`src/rtl/uart_fmt_pkg.sv`:
```
// Shared constants and FSM encoding for the UART decimal formatter.
package uart_fmt_pkg;

  localparam logic [7:0] ASCII_ZERO  = 8'h30;
  localparam logic [7:0] ASCII_MINUS = 8'h2D;
  localparam logic [7:0] ASCII_CR    = 8'h0D;
  localparam logic [7:0] ASCII_LF    = 8'h0A;
  localparam logic [7:0] ASCII_E     = 8'h45;
  localparam logic [7:0] ASCII_R     = 8'h52;

  // Longest string is '-' + 10 digits + CR LF = 13 characters.
  localparam int IDX_W = 4;

  typedef enum logic [2:0] {
    ST_IDLE     = 3'd0,
    ST_CONV     = 3'd1,
    ST_ERR_SEND = 3'd2,
    ST_SEND     = 3'd3,
    ST_WAIT     = 3'd4,
    ST_DONE     = 3'd5
  } state_t;

endpackage

```
`src/rtl/uart_tx_formatter_if.sv`:
```
// Request/response and transmitter handshake bundle for uart_tx_formatter.
interface uart_tx_formatter_if #(
  parameter int DATA_BITS  = 8,
  parameter int VALUE_BITS = 32
);
  logic                  i_start;
  logic [VALUE_BITS-1:0] i_value;
  logic                  i_err;
  logic                  i_tx_done;
  logic                  o_tx_start;
  logic [DATA_BITS-1:0]  o_tx_data;
  logic                  o_busy;
  logic                  o_done;

  modport master (
    output i_start, i_value, i_err, i_tx_done,
    input  o_tx_start, o_tx_data, o_busy, o_done
  );

  modport slave (
    input  i_start, i_value, i_err, i_tx_done,
    output o_tx_start, o_tx_data, o_busy, o_done
  );
endinterface

```
`src/rtl/bin2bcd_seq.sv`:
```
// Iterative double-dabble converter: the load cycle performs the first shift,
// so the BCD result and o_done appear exactly VALUE_BITS cycles after i_start.
module bin2bcd_seq #(
  parameter int VALUE_BITS = 32,
  parameter int MAX_DIGITS = 10
) (
  input  logic                    i_clk,
  input  logic                    i_rst,
  input  logic                    i_start,
  input  logic [VALUE_BITS-1:0]   i_bin,
  output logic [4*MAX_DIGITS-1:0] o_bcd,
  output logic                    o_done
);
  localparam int BCD_W = 4 * MAX_DIGITS;
  localparam int CNT_W = $clog2(VALUE_BITS + 1);

  logic [VALUE_BITS-1:0] bin_q, bin_d;
  logic [BCD_W-1:0]      bcd_q, bcd_d, adj;
  logic [CNT_W-1:0]      cnt_q, cnt_d;
  logic                  done_q, done_d;
  logic                  unused_adj_msb;

  // Top digit never reaches 8 after correction, so its MSB is always dropped.
  assign unused_adj_msb = adj[BCD_W-1];

  always_comb begin
    adj = bcd_q;
    for (int i = 0; i < MAX_DIGITS; i++) begin
      if (bcd_q[4*i +: 4] >= 4'd5) adj[4*i +: 4] = bcd_q[4*i +: 4] + 4'd3;
    end
    bin_d  = bin_q;
    bcd_d  = bcd_q;
    cnt_d  = cnt_q;
    done_d = 1'b0;
    if (i_start) begin
      bcd_d = {{(BCD_W-1){1'b0}}, i_bin[VALUE_BITS-1]};
      bin_d = {i_bin[VALUE_BITS-2:0], 1'b0};
      cnt_d = CNT_W'(VALUE_BITS - 1);
    end else if (cnt_q != '0) begin
      bcd_d  = {adj[BCD_W-2:0], bin_q[VALUE_BITS-1]};
      bin_d  = {bin_q[VALUE_BITS-2:0], 1'b0};
      cnt_d  = cnt_q - 1'b1;
      done_d = (cnt_q == CNT_W'(1));
    end
  end

  always_ff @(posedge i_clk) begin
    if (!i_rst) begin
      bin_q  <= '0;
      bcd_q  <= '0;
      cnt_q  <= '0;
      done_q <= 1'b0;
    end else begin
      bin_q  <= bin_d;
      bcd_q  <= bcd_d;
      cnt_q  <= cnt_d;
      done_q <= done_d;
    end
  end

  assign o_bcd  = bcd_q;
  assign o_done = done_q;
endmodule

```
`src/rtl/uart_tx_formatter.sv`:
```
// Formats a signed result (or "ERR") as decimal ASCII + CR LF, one UART frame at a time.
//   state    | meaning
//   IDLE     | waiting for i_start
//   CONV     | binary-to-BCD conversion running
//   ERR_SEND | first 'E' of the error string being launched
//   SEND     | o_tx_start pulse for the current character
//   WAIT     | holding o_tx_data until the transmitter's done pulse
//   DONE     | o_done pulse, then back to IDLE
module uart_tx_formatter #(
  parameter int DATA_BITS  = 8,
  parameter int VALUE_BITS = 32,
  parameter int MAX_DIGITS = 10
) (
  input logic                i_clk,
  input logic                i_rst,
  uart_tx_formatter_if.slave bus
);
  import uart_fmt_pkg::*;

  localparam int BCD_W = 4 * MAX_DIGITS;

  state_t                state_q, state_d;
  logic                  tx_start_q, tx_start_d;
  logic [DATA_BITS-1:0]  tx_data_q, tx_data_d;
  logic                  busy_q, busy_d;
  logic                  done_q, done_d;
  logic                  neg_q, neg_d;
  logic                  err_q, err_d;
  logic [IDX_W-1:0]      idx_q, idx_d;
  logic [IDX_W-1:0]      nxt_idx, first_dig, last_idx;
  logic [VALUE_BITS-1:0] mag;
  logic [BCD_W-1:0]      bcd;
  logic                  conv_go, conv_done;

  // Character at string position idx, with digits starting at the leading nonzero one.
  function automatic logic [7:0] char_at(input logic [IDX_W-1:0] idx, input logic neg,
                                         input logic err, input logic [IDX_W-1:0] fd,
                                         input logic [BCD_W-1:0] digits);
    logic [IDX_W-1:0] pos, ndig, dsel;
    logic [3:0]       nib;
    pos  = idx - IDX_W'(neg);
    ndig = fd + 1'b1;
    dsel = fd - pos;
    nib  = 4'(digits >> (4 * int'(dsel)));
    char_at = ASCII_LF;
    if (err) begin
      case (idx)
        IDX_W'(0):            char_at = ASCII_E;
        IDX_W'(1), IDX_W'(2): char_at = ASCII_R;
        IDX_W'(3):            char_at = ASCII_CR;
        default:              char_at = ASCII_LF;
      endcase
    end else if (neg && idx == '0) begin
      char_at = ASCII_MINUS;
    end else if (pos < ndig) begin
      char_at = ASCII_ZERO + {4'b0000, nib};
    end else if (pos == ndig) begin
      char_at = ASCII_CR;
    end
  endfunction

  always_comb begin
    mag = bus.i_value[VALUE_BITS-1] ? (~bus.i_value + 1'b1) : bus.i_value;
  end

  bin2bcd_seq #(
    .VALUE_BITS (VALUE_BITS),
    .MAX_DIGITS (MAX_DIGITS)
  ) u_bin2bcd (
    .i_clk   (i_clk),
    .i_rst   (i_rst),
    .i_start (conv_go),
    .i_bin   (mag),
    .o_bcd   (bcd),
    .o_done  (conv_done)
  );

  // Highest nonzero digit wins; all-zero leaves digit 0 so zero prints "0".
  always_comb begin
    first_dig = '0;
    for (int i = 0; i < MAX_DIGITS; i++) begin
      if (bcd[4*i +: 4] != 4'd0) first_dig = IDX_W'(i);
    end
  end

  always_comb begin
    if (err_q) last_idx = IDX_W'(4);
    else       last_idx = first_dig + IDX_W'(2) + IDX_W'(neg_q);
  end

  always_comb begin
    state_d    = state_q;
    tx_start_d = 1'b0;
    tx_data_d  = tx_data_q;
    busy_d     = busy_q;
    done_d     = 1'b0;
    idx_d      = idx_q;
    neg_d      = neg_q;
    err_d      = err_q;
    conv_go    = 1'b0;
    nxt_idx    = idx_q + 1'b1;
    case (state_q)
      ST_IDLE: begin
        if (bus.i_start) begin
          busy_d = 1'b1;
          idx_d  = '0;
          err_d  = bus.i_err;
          neg_d  = bus.i_value[VALUE_BITS-1] & ~bus.i_err;
          if (bus.i_err) begin
            state_d    = ST_ERR_SEND;
            tx_start_d = 1'b1;
            tx_data_d  = DATA_BITS'(ASCII_E);
          end else begin
            state_d = ST_CONV;
            conv_go = 1'b1;
          end
        end
      end
      ST_CONV: begin
        if (conv_done) begin
          state_d    = ST_SEND;
          tx_start_d = 1'b1;
          tx_data_d  = DATA_BITS'(char_at(idx_q, neg_q, err_q, first_dig, bcd));
        end
      end
      ST_ERR_SEND, ST_SEND: state_d = ST_WAIT;
      ST_WAIT: begin
        if (bus.i_tx_done) begin
          if (idx_q == last_idx) begin
            state_d = ST_DONE;
            done_d  = 1'b1;
            busy_d  = 1'b0;
          end else begin
            state_d    = ST_SEND;
            idx_d      = nxt_idx;
            tx_start_d = 1'b1;
            tx_data_d  = DATA_BITS'(char_at(nxt_idx, neg_q, err_q, first_dig, bcd));
          end
        end
      end
      ST_DONE: state_d = ST_IDLE;
      default: state_d = ST_IDLE;
    endcase
  end

  always_ff @(posedge i_clk) begin
    if (!i_rst) begin
      state_q    <= ST_IDLE;
      tx_start_q <= 1'b0;
      tx_data_q  <= '0;
      busy_q     <= 1'b0;
      done_q     <= 1'b0;
      idx_q      <= '0;
      neg_q      <= 1'b0;
      err_q      <= 1'b0;
    end else begin
      state_q    <= state_d;
      tx_start_q <= tx_start_d;
      tx_data_q  <= tx_data_d;
      busy_q     <= busy_d;
      done_q     <= done_d;
      idx_q      <= idx_d;
      neg_q      <= neg_d;
      err_q      <= err_d;
    end
  end

  assign bus.o_tx_start = tx_start_q;
  assign bus.o_tx_data  = tx_data_q;
  assign bus.o_busy     = busy_q;
  assign bus.o_done     = done_q;
endmodule
```
`src/flat_wrapper.sv`:
```
// flat-port wrapper written by rule: the top's interface ports become plain ports
module uart_tx_formatter_flat import uart_fmt_pkg::*;
#(
  parameter int DATA_BITS  = 8,
  parameter int VALUE_BITS = 32,
  parameter int MAX_DIGITS = 10
)
  (i_clk, i_rst, bus_i_start, bus_i_value, bus_i_err, bus_i_tx_done, bus_o_tx_start, bus_o_tx_data, bus_o_busy, bus_o_done);
  uart_tx_formatter_if #(.DATA_BITS(DATA_BITS), .VALUE_BITS(VALUE_BITS)) bus_i ();
  input logic i_clk;
  input logic i_rst;
  input wire logic [$bits(bus_i.i_start)-1:0] bus_i_start;
  input wire logic [$bits(bus_i.i_value)-1:0] bus_i_value;
  input wire logic [$bits(bus_i.i_err)-1:0] bus_i_err;
  input wire logic [$bits(bus_i.i_tx_done)-1:0] bus_i_tx_done;
  output wire logic [$bits(bus_i.o_tx_start)-1:0] bus_o_tx_start;
  output wire logic [$bits(bus_i.o_tx_data)-1:0] bus_o_tx_data;
  output wire logic [$bits(bus_i.o_busy)-1:0] bus_o_busy;
  output wire logic [$bits(bus_i.o_done)-1:0] bus_o_done;
  assign bus_i.i_start = bus_i_start;
  assign bus_i.i_value = bus_i_value;
  assign bus_i.i_err = bus_i_err;
  assign bus_i.i_tx_done = bus_i_tx_done;
  assign bus_o_tx_start = bus_i.o_tx_start;
  assign bus_o_tx_data = bus_i.o_tx_data;
  assign bus_o_busy = bus_i.o_busy;
  assign bus_o_done = bus_i.o_done;
  uart_tx_formatter #(.DATA_BITS(DATA_BITS), .VALUE_BITS(VALUE_BITS), .MAX_DIGITS(MAX_DIGITS)) u_core (.i_clk(i_clk), .i_rst(i_rst), .bus(bus_i));
endmodule
```
`config.mk`:
```
export PLATFORM = asap7
export DESIGN_NAME = uart_tx_formatter_flat
export DESIGN_NICKNAME = d
export VERILOG_FILES = /design/src/rtl/uart_fmt_pkg.sv /design/src/rtl/uart_tx_formatter_if.sv /design/src/rtl/bin2bcd_seq.sv /design/src/rtl/uart_tx_formatter.sv /design/src/flat_wrapper.sv
export SDC_FILE = /design/constraint.sdc
export NUM_CORES = 1
export LEC_CHECK = 0
export BUFFER_PORTS_ARGS = -buffer_cell BUFx2_ASAP7_75t_R
export CAP_MARGIN = 20
export CELL_PAD_IN_SITES_DETAIL_PLACEMENT = 0
export CELL_PAD_IN_SITES_GLOBAL_PLACEMENT = 2
export CORE_UTILIZATION = 37
export CORNER = BC
export DETAILED_ROUTE_END_ITERATION = 10
export GPL_ROUTABILITY_DRIVEN = 0
export HOLD_SLACK_MARGIN = 5.0
export PLACE_DENSITY_LB_ADDON = 0.2
export SLEW_MARGIN = 20
export SYNTH_ARGS = -nofsm -noshare
export SYNTH_HDL_FRONTEND = slang
export SYNTH_HIERARCHICAL = 1
export SYNTH_MINIMUM_KEEP_SIZE = 0
export SYNTH_SLANG_ARGS = --single-unit
```
`constraint.sdc`:
```
# times in ps, capacitances in fF
create_clock -name i_clk -period 480 [get_ports i_clk]
set_input_delay 120 -clock i_clk [delete_from_list [all_inputs] [get_ports i_clk]]
set_output_delay 120 -clock i_clk [all_outputs]
set_load 1 [all_outputs]
```
==> flow_summary.json, run 1 <==
{
  "drtPass1Iterations": 4,
  "detailroute.wirelength.m4_microns": 173,
  "vias": 9039,
  "cts.repair.resized": 0,
  "routed_wirelength_microns": 2820,
  "final.min_clock_period_ps": 454,
  "postSynth.topFlopCell": "DFFHQNx1_ASAP7_75t_R",
  "end_kind": "flop",
  "place_worst_setup_slack_ps": 6.89,
  "post_drt_via_cell_ratio": 7.89,
  "pin_count_of_the_biggest_net_entering_global_routing": 55,
  "maxCapViolations": 0,
  "synth.top_cell.area_share_pct": 24.0,
  "critical_path_required_ps": 526,
  "maxSlewViolCount": 0,
  "core.rowCount": 65,
  "clock_skew_ps": 4.90,
  "number_of_buffers_added_by_the_clock_tree_synthesis_step": 9,
  "worstSetupPathType": "flop to flop",
  "die_width_microns": 19.8,
  "yosysSeqAreaShare_pct": 24.0,
  "worstHoldPathType": "flop to flop",
  "final_antenna_net_count": 0,
  "max_slew_margin_pct": 50.7,
  "path_clk_slew_ps": 24,
  "critPathMaxFanout": 7,
  "wire_per_inst_microns": 2.46,
  "detailroute.wirelength.m3_microns": 1330,
  "synthesis.instances": 988,
  "area.sequential_sq_um": 28.3,
  "synthMostInstantiatedCell": "DFFHQNx1_ASAP7_75t_R",
  "cts_buffer_depth": 2,
  "final_nets": 1052,
  "timing.critical_path.from_type": "flop",
  "setup_viol_count_final": 0,
  "hold_viol_final": 0,
  "synth_cell_type_count": 44,
  "portBuffers": 46,
  "yosysWarnings": 34,
  "final.hold.worst_slack_ps": 41.5,
  "ctsHoldBuffers": 0,
  "grt.overflow.total": 0,
  "worst_hold_startpoint": "u_core/u_bin2bcd/bin_q[2]",
  "n_fill_cell": 1643,
  "grt_setup_unrepaired": "false",
  "synth-async-reset-ratio_pct": 0,
  "die_area_sq_um": 394,
  "grt_pass1_vias": 8216,
  "grt_util_all_layers_pct": 8.80,
  "n_antenna_cell": 0,
  "wl_m2_microns": 1270,
  "drc_errors": 0,
  "worst_skew_pair.late_latency_ps": 53,
  "numClockSinks": 97,
  "outcome": "completed",
  "cts.root.buffer_cell": "BUFx4_ASAP7_75t_R",
  "h-tree-depth": 3,
  "synth.top_cells.by_count": "97 x DFFHQNx1_ASAP7_75t_R, 95 x INVx1_ASAP7_75t_R, 87 x NAND2x1_ASAP7_75t_R",
  "mappedNetlistArea_sq_um": 118,
  "fp.coreArea_sq_um": 312,
  "final_min_period_over_clock_period_pct": 94.5,
  "postCtsSetupBuffers": 0,
  "critical_path.startpoint": "u_core/u_bin2bcd/o_bcd[13]",
  "syn-mean-instance-area_sq_um": 0.119,
  "dieHeight_microns": 19.8,
  "drive_above_1_share_pct": 35.3,
  "register_bit_total_from_synthesis": 97,
  "layout.cell_area.non_filler_sq_um": 124,
  "critPathArrivalTime_ps": 499,
  "synth_fp_nets": 1028,
  "grt_first_pass_wirelength_microns": 4360,
  "areaGrowthSynthToFinish_pct": 5.68,
  "finalWorstSetupSlack_ps": 26.4,
  "multi_input_area_sq_um": 80.0,
  "max_clock_freq_mhz": 2200,
  "tightestPinTransition_ps": 158,
  "post_synth_main_area_contributors": "DFFHQNx1_ASAP7_75t_R 24%, NAND2x1_ASAP7_75t_R 6.5%, XNOR2x2_ASAP7_75t_R 6.1%",
  "tritoncts": "done",
  "initial_standard_cell_utilization_of_the_core_pct": 37.8,
  "dp_hpwl_microns": 2020,
  "io-pin-count": 48,
  "critical_path.reg2reg.startpoint": "u_core/u_bin2bcd/o_bcd[13]",
  "detailedRoute.firstIterationViolations": 307,
  "synthDominantAreaCellType": "DFFHQNx1_ASAP7_75t_R",
  "final.setup.tns_ps": 0,
  "dpl_cell_area_sq_um": 123
}
[logic make-up after synthesis]
family / share of synthesized area (%)
simple gates: 26.5
compound gates: 31.9
buf+inv: 8.17
flops: 24.0
xor+xnor: 8.71
fa+ha+maj: 0.631
other cells: 0.0371
[per-layer routing]
layer | track usage (%) | vias up | part of all wire, %
M3 | 17.1 | 346 | 47
M5 | 1.79 | 0 | 1.6
M1 | - | 3579 | -
M2 | 21.7 | 5067 | 45
M4 | 2.07 | 47 | 6.1
M7 | 0 | - | 0
M6 | 0 | 0 | 0
[worst paths after layout]
| path | cells past startpoint | to | slack, ps |
|---|---|---|---|
| min reg2reg | 2 | u_core/u_bin2bcd/bin_q[3] | 42 |
| max | 17 | u_core/bus.o_tx_data[1] | 26 |
| max reg2reg | 17 | u_core/bus.o_tx_data[1] | 26 |
| min | 2 | u_core/u_bin2bcd/bin_q[3] | 42 |
[metrics by stage]
step / utilization, % / std cells
floorplan: - / 988
finish: 39.9 / 1146
detailed placement: 39.3 / 1131
global placement: 39.3 / 1131
CTS: 39.9 / 1146
global route: 39.9 / 1146
[sequential cells by signal, summed over array words and instances, names as in the netlist]
signal	flops
u_core/bus.o_busy	1
u_core/bus.o_done	1
u_core/bus.o_tx_data	7
u_core/bus.o_tx_start	1
u_core/err_q	1
u_core/idx_q	4
u_core/neg_q	1
u_core/state_q	3
u_core/u_bin2bcd/bin_q	31
u_core/u_bin2bcd/cnt_q	6
u_core/u_bin2bcd/o_bcd	40
u_core/u_bin2bcd/o_done	1
[cell usage in the layout, fill, tap and decap left out, types with 11 or more instances in the layout]
cell / n
DFFHQNx1_ASAP7_75t_R: 97
INVx1_ASAP7_75t_R: 95
NAND2x1_ASAP7_75t_R: 86
AND2x2_ASAP7_75t_R: 65
OA21x2_ASAP7_75t_R: 64
AO21x1_ASAP7_75t_R: 55
AO32x1_ASAP7_75t_R: 55
AND3x1_ASAP7_75t_R: 48
BUFx2_ASAP7_75t_R: 47
OR3x1_ASAP7_75t_R: 46
XNOR2x2_ASAP7_75t_R: 45
NOR2x1_ASAP7_75t_R: 37
OA211x2_ASAP7_75t_R: 32
BUFx3_ASAP7_75t_R: 30
AOI21x1_ASAP7_75t_R: 24
OAI21x1_ASAP7_75t_R: 23
AOI211x1_ASAP7_75t_R: 20
XOR2x2_ASAP7_75t_R: 19
OR2x2_ASAP7_75t_R: 17
AND4x1_ASAP7_75t_R: 15
OR4x1_ASAP7_75t_R: 14
AO221x1_ASAP7_75t_R: 14
AO22x1_ASAP7_75t_R: 11
[area by class of cell]
| class | count | share of cell area, % |
|---|---|---|
| flip-flops and latches | 97 | 22.7 |
| repair buffers | 78 | 5.04 |
| clock inverters | 2 | 0.164 |
| well taps | 130 | 3.04 |
| multi-input cells | 730 | 64.2 |
| inverters | 95 | 3.34 |
| clock buffers | 13 | 1.43 |
| tie cells | 1 | 0.0351 |
[critical path, cell delays in order, from the launching register on]
cell	delay [ps]
DFFHQNx1_ASAP7_75t_R	49
INVx1_ASAP7_75t_R	19
OR4x1_ASAP7_75t_R	33
OR5x1_ASAP7_75t_R	36
AO21x1_ASAP7_75t_R	25
NAND2x1_ASAP7_75t_R	14
INVx1_ASAP7_75t_R	14
FAx1_ASAP7_75t_R	26
INVx1_ASAP7_75t_R	12
OA211x2_ASAP7_75t_R	29
OR4x1_ASAP7_75t_R	33
XOR2x2_ASAP7_75t_R	37
OR5x1_ASAP7_75t_R	23
OAI21x1_ASAP7_75t_R	8
OR5x1_ASAP7_75t_R	35
NAND2x1_ASAP7_75t_R	9
OA211x2_ASAP7_75t_R	21
OA31x2_ASAP7_75t_R	19
Power of run 1 is left out: the tool's default activity adds up to more than one toggle a clock period on the data nets, which glitch-free logic cannot reach.
==> inputs of run 2 (changes only) <==
Settings changed: CORE_UTILIZATION 37 to 41.
Clock period 480 ps to 430 ps, I/O delays scaled along.
==> run 2 against run 1 <==
Net effect: register-to-register slack got worse by 15 ps; setup slack got worse by 15 ps; critical path depth decreased by 1; final area increased by 2.8%; hold slack improved by 2.5 ps; die area decreased by 8.8%; final cell count increased by 3.4%; wire length decreased by 2.1%; sequential cell count unchanged; non-clock buffer count increased by 44.
==> flow_summary.json, run 2 (same netlist as run 1, synthesis figures left out) <==
{
  "outcome": "completed",
  "critPathArrivalTime_ps": 462,
  "worstHoldPathType": "flop to flop",
  "routed_wirelength_microns": 2760,
  "dp_hpwl_microns": 2010,
  "end_kind": "flop",
  "final_min_period_over_clock_period_pct": 97.4,
  "drc_errors": 0,
  "drtPass1Iterations": 4,
  "place_worst_setup_slack_ps": -12.4,
  "multi_input_area_sq_um": 80.0,
  "h-tree-depth": 3,
  "die_width_microns": 19.0,
  "hold_viol_final": 0,
  "max_clock_freq_mhz": 2390,
  "max_slew_margin_pct": 52.0,
  "drive_above_1_share_pct": 39.2,
  "final_nets": 1096,
  "most-common-layout-cells": "94 x DFFHQNx1_ASAP7_75t_R, 86 x INVx1_ASAP7_75t_R, 86 x NAND2x1_ASAP7_75t_R",
  "largest_register_ffs": 40,
  "numClockSinks": 97,
  "grt_util_all_layers_pct": 9.22,
  "final.min_clock_period_ps": 419,
  "dieHeight_microns": 19.0,
  "area.sequential_sq_um": 28.3,
  "pin_count_of_the_biggest_net_entering_global_routing": 57,
  "dpl_cell_area_sq_um": 126,
  "worst_skew_pair.late_latency_ps": 51,
  "areaGrowthSynthToFinish_pct": 8.64,
  "portBuffers": 46,
  "path_cells": "INVx1 -> OR4x1 -> NOR2x1 -> AO33x2 -> BUFx3 -> NOR2x1 -> AND2x2 -> FAx1 -> FAx1 -> BUFx3 -> INVx1 -> NAND2x1 -> OA222x2 -> AO221x1 -> AND5x1 -> AO221x1",
  "core.rowCount": 62,
  "initial_standard_cell_utilization_of_the_core_pct": 41.6,
  "critical_path_required_ps": 473,
  "final_antenna_net_count": 0,
  "wire_per_inst_microns": 2.33,
  "cts.root.buffer_cell": "BUFx4_ASAP7_75t_R",
  "n_fill_cell": 1539,
  "die_area_sq_um": 359,
  "grt_first_pass_wirelength_microns": 4300,
  "clock_skew_ps": 3.82,
  "setup_viol_count_final": 0,
  "finalWorstSetupSlack_ps": 11.4,
  "grt.overflow.total": 0,
  "number_of_buffers_added_by_the_clock_tree_synthesis_step": 9,
  "dpl.cell_count": 1168,
  "post_layout_nonfiller_instances": 1185,
  "maxSlewViolCount": 0,
  "postLayoutCoreUtil_pct": 45.2,
  "cts_buffer_depth": 2,
  "worst-r2r-setup-slack_ps": 11,
  "n_antenna_cell": 0,
  "max_stage_delay_ps": 51,
  "worst_path_max_delay_cell": "DFFHQNx1_ASAP7_75t_R",
  "tritoncts": "done",
  "vias": 9178,
  "path_clk_slew_ps": 24,
  "fp.coreArea_sq_um": 283,
  "grt_setup_unrepaired": "false",
  "detailedRoute.firstIterationViolations": 224,
  "timing.critical_path.from_type": "flop",
  "grt_pass1_vias": 8406,
  "io-pin-count": 48,
  "mostFrequentLayoutCell": "DFFHQNx1_ASAP7_75t_R",
  "critPathMaxFanout": 12,
  "layout.cell_area.non_filler_sq_um": 128,
  "worstSetupPathType": "flop to flop",
  "tightestPinTransition_ps": 154,
  "post_drt_via_cell_ratio": 7.75,
  "maxCapViolations": 0
}
## run 2: changes by cell type in the layout (fill, tap and decap cells not counted)
cell | before | now
BUFx4f_ASAP7_75t_R | 1 | 3
INVx1_ASAP7_75t_R | 95 | 86
BUFx3_ASAP7_75t_R | 30 | 74
DFFHQNx2_ASAP7_75t_R | 0 | 3
BUFx24_ASAP7_75t_R | 1 | 0
INVx2_ASAP7_75t_R | 0 | 9
INVx3_ASAP7_75t_R | 0 | 1
BUFx12_ASAP7_75t_R | 1 | 0
DFFHQNx1_ASAP7_75t_R | 97 | 94
## run 2: worst paths after layout
check,from,to,cells past startpoint
min,u_core/u_bin2bcd/bin_q[11],u_core/u_bin2bcd/bin_q[12],2
min reg2reg,u_core/u_bin2bcd/bin_q[11],u_core/u_bin2bcd/bin_q[12],2
max reg2reg,u_core/u_bin2bcd/o_bcd[17],u_core/bus.o_tx_data[3],16
max,u_core/u_bin2bcd/o_bcd[17],u_core/bus.o_tx_data[3],16
## run 2: cell type report
type                       instances  area share (%)
multi-input combinational        730            62.5
sequential                        97            22.1
timing repair buffer             122            7.91
inverter                          95            3.35
tap                              124            2.83
clock buffer                      13            1.05
clock inverter                     3           0.216
tie                                1          0.0342
## run 2: worst max-delay path: cells and delay by family (launching register included)
kind,cells,cell delay [ps]
and+or+nand+nor,6,127
DFF,1,51
AOI/OAI and AO/OA,4,97
adders and majority gates,2,56
buffers and inverters,4,76
## run 2: what timing repair did
item | CTS | global route
setup endpoints to repair | 0 | 1
resized for setup | 0 | 0
setup buffers | 0 | 1
hold buffers | 0 | 0
## run 2: layer usage
layer	wire length (microns)	up-vias	global-route usage [%]
M1	-	3668	-
M4	147	32	1.65
M2	1250	5115	23.1
M7	0	-	0
M3	1330	363	18.3
M6	0	0	0
M5	37	0	1.64
## run 2: metrics by stage
stage | hold slack [ps] | TNS, ps
final | 44.0 | 0
after global routing | 45.7 | 0
after CTS | 44.3 | 0
after detailed placement | 45.6 | -36.3
after global placement | 45.6 | -28.0
after floorplan | 44.4 | -23.7
Power of run 2 is left out for the same reason.
==> inputs of run 3 (changes only) <==
Settings changed: CTS_BUF_LIST set to BUFx2_ASAP7_75t_R.
==> run 3 against run 2 <==
Net effect: sequential share of layout area is 0.056 points higher; hold slack better by 0.15 ps; global-route usage about the same; clock skew is 1.6 ps higher; setup slack worse by 0.42 ps; register-to-register slack barely moved; die area is the same; first-iteration DRC count fell by 13%; fmax decreased by 0.10%; final area is 0.25% lower; final cell count about the same; wire length grew 0.11%; highest routed layer unchanged.
==> flow_summary.json, run 3 (same netlist as run 1, synthesis figures left out) <==
{
  "tritoncts": "done",
  "n_antenna_cell": 0,
  "critical_path_required_ps": 475,
  "h-tree-depth": 3,
  "post_drt_via_cell_ratio": 7.76,
  "numClockSinks": 97,
  "final_antenna_net_count": 0,
  "worstHoldPathType": "flop to flop",
  "path_clk_slew_ps": 39,
  "holdPathStages": 2,
  "worst_r2r_endpoint": "u_core/bus.o_tx_data[1]",
  "drc_errors": 0,
  "tightestPinTransition_ps": 154,
  "critPathArrivalTime_ps": 464,
  "wl_m2_microns": 1240,
  "critical_path.reg2reg.startpoint": "u_core/u_bin2bcd/o_bcd[12]",
  "core.rowCount": 62,
  "die_width_microns": 19.0,
  "die_area_sq_um": 359,
  "final.min_clock_period_ps": 419,
  "clock_skew_ps": 5.45,
  "dieHeight_microns": 19.0,
  "reg2reg_depth": 17,
  "timing.critical_path.from_type": "flop",
  "worstSetupPathType": "flop to flop",
  "final.hold.worst_slack_ps": 44.1,
  "final_nets": 1097,
  "dp_hpwl_microns": 2010,
  "grt.overflow.total": 0,
  "detailroute.wirelength.m3_microns": 1330,
  "wire_per_inst_microns": 2.33,
  "timing.hold.worst_endpoint": "u_core/u_bin2bcd/bin_q[12]",
  "maxCapViolations": 0,
  "end_kind": "flop",
  "ctsHoldBuffers": 0,
  "cts_buffer_depth": 2,
  "detailroute.wirelength.m4_microns": 156,
  "worst_skew_pair.late_latency_ps": 54,
  "grt_first_pass_wirelength_microns": 4300,
  "grt_setup_unrepaired": "true",
  "outcome": "completed",
  "largest_register_ffs": 40,
  "portBuffers": 46,
  "vias": 9199,
  "grt_pass1_vias": 8387,
  "io-pin-count": 48,
  "number_of_buffers_added_by_the_clock_tree_synthesis_step": 9,
  "grt_util_all_layers_pct": 9.23,
  "maxSlewViolCount": 0,
  "n_fill_cell": 1544,
  "max_slew_margin_pct": 51.9,
  "most-common-layout-cells": "94 x DFFHQNx1_ASAP7_75t_R, 86 x NAND2x1_ASAP7_75t_R, 84 x INVx1_ASAP7_75t_R",
  "hold_viol_final": 0,
  "setup_viol_count_final": 0,
  "pin_count_of_the_biggest_net_entering_global_routing": 57,
  "drtPass1Iterations": 4,
  "fp.coreArea_sq_um": 283,
  "routed_wirelength_microns": 2760,
  "critPathMaxFanout": 5,
  "areaGrowthSynthToFinish_pct": 8.37,
  "detailedRoute.firstIterationViolations": 195,
  "worst_hold_startpoint": "u_core/u_bin2bcd/bin_q[11]",
  "worst-r2r-setup-slack_ps": 11,
  "max_clock_freq_mhz": 2390,
  "cts.root.buffer_cell": "BUFx2_ASAP7_75t_R",
  "mostFrequentLayoutCell": "DFFHQNx1_ASAP7_75t_R",
  "initial_standard_cell_utilization_of_the_core_pct": 41.6,
  "drive_above_1_share_pct": 39.5,
  "final_min_period_over_clock_period_pct": 97.5
}
## run 3: cell count changes in the layout (fill, tap and decap cells not counted), sizes merged
cell  before  now
INV       98  101
BUF      135  133
## run 3: per-layer routing
layer	part of all wire, %	track usage (%)	vias to the layer above
M7	0	0	-
M6	0	0	0
M5	1.5	1.74	0
M4	5.6	1.65	38
M3	48	18.3	356
M2	45	23.1	5135
M1	-	-	3670
## run 3: worst max-delay path by stage
stage,depth (start not counted),end,startpoint
floorplan,11,u_core/u_bin2bcd/bin_q[31],bus_i_value[1]
global route,17,u_core/bus.o_tx_data[1],u_core/u_bin2bcd/o_bcd[12]
finish,17,u_core/bus.o_tx_data[1],u_core/u_bin2bcd/o_bcd[12]
global placement,12,u_core/u_bin2bcd/bin_q[31],bus_i_value[1]
detailed placement,12,u_core/u_bin2bcd/bin_q[31],bus_i_value[1]
CTS,17,u_core/bus.o_tx_data[1],u_core/u_bin2bcd/o_bcd[12]
## run 3: cell type report
| type | instances | area (sq um) | area share, % |
|---|---|---|---|
| clock inverter | 6 | 0.452 | 0.354 |
| timing repair buffer | 123 | 10.2 | 7.99 |
| multi-input combinational | 730 | 80.0 | 62.6 |
| inverter | 95 | 4.32 | 3.38 |
| tap | 124 | 3.62 | 2.83 |
| clock buffer | 10 | 0.729 | 0.571 |
| tie | 1 | 0.0437 | 0.0343 |
| sequential | 97 | 28.3 | 22.2 |
## run 3: timing repair
action                                  CTS  global route
setup buffers                             0             2
hold endpoints to repair                  0             0
resized for setup                         0             2
endpoints found under the setup margin    0             2
## run 3: through the flow
step	setup WS [ps]	area, sq um	TNS [ps]	cells	utilization [%]
detailed placement	-12.4	126	-36.3	1168	44.6
floorplan	-10.4	118	-23.7	988	-
global placement	-10.6	126	-28.0	1168	44.6
CTS	8.48	127	0	1184	45.0
finish	11.0	128	0	1186	45.1
global route	-1.92	128	-1.92	1186	45.1
## run 3: worst max-delay path: stages, from the launching register on
cell and delay (ps):
DFFHQNx1_ASAP7_75t_R 45, INVx1_ASAP7_75t_R 10, OR4x1_ASAP7_75t_R 32, OR5x1_ASAP7_75t_R 37, AO21x1_ASAP7_75t_R 20, NAND2x1_ASAP7_75t_R 13
INVx2_ASAP7_75t_R 10, FAx1_ASAP7_75t_R 24, INVx1_ASAP7_75t_R 12, OA211x2_ASAP7_75t_R 29, OR4x1_ASAP7_75t_R 33, XNOR2x2_ASAP7_75t_R 29
OR5x1_ASAP7_75t_R 21, OAI21x1_ASAP7_75t_R 8, OR5x1_ASAP7_75t_R 35, NAND2x1_ASAP7_75t_R 9, OA211x2_ASAP7_75t_R 21, OA31x2_ASAP7_75t_R 19
Power of run 3 is left out for the same reason.
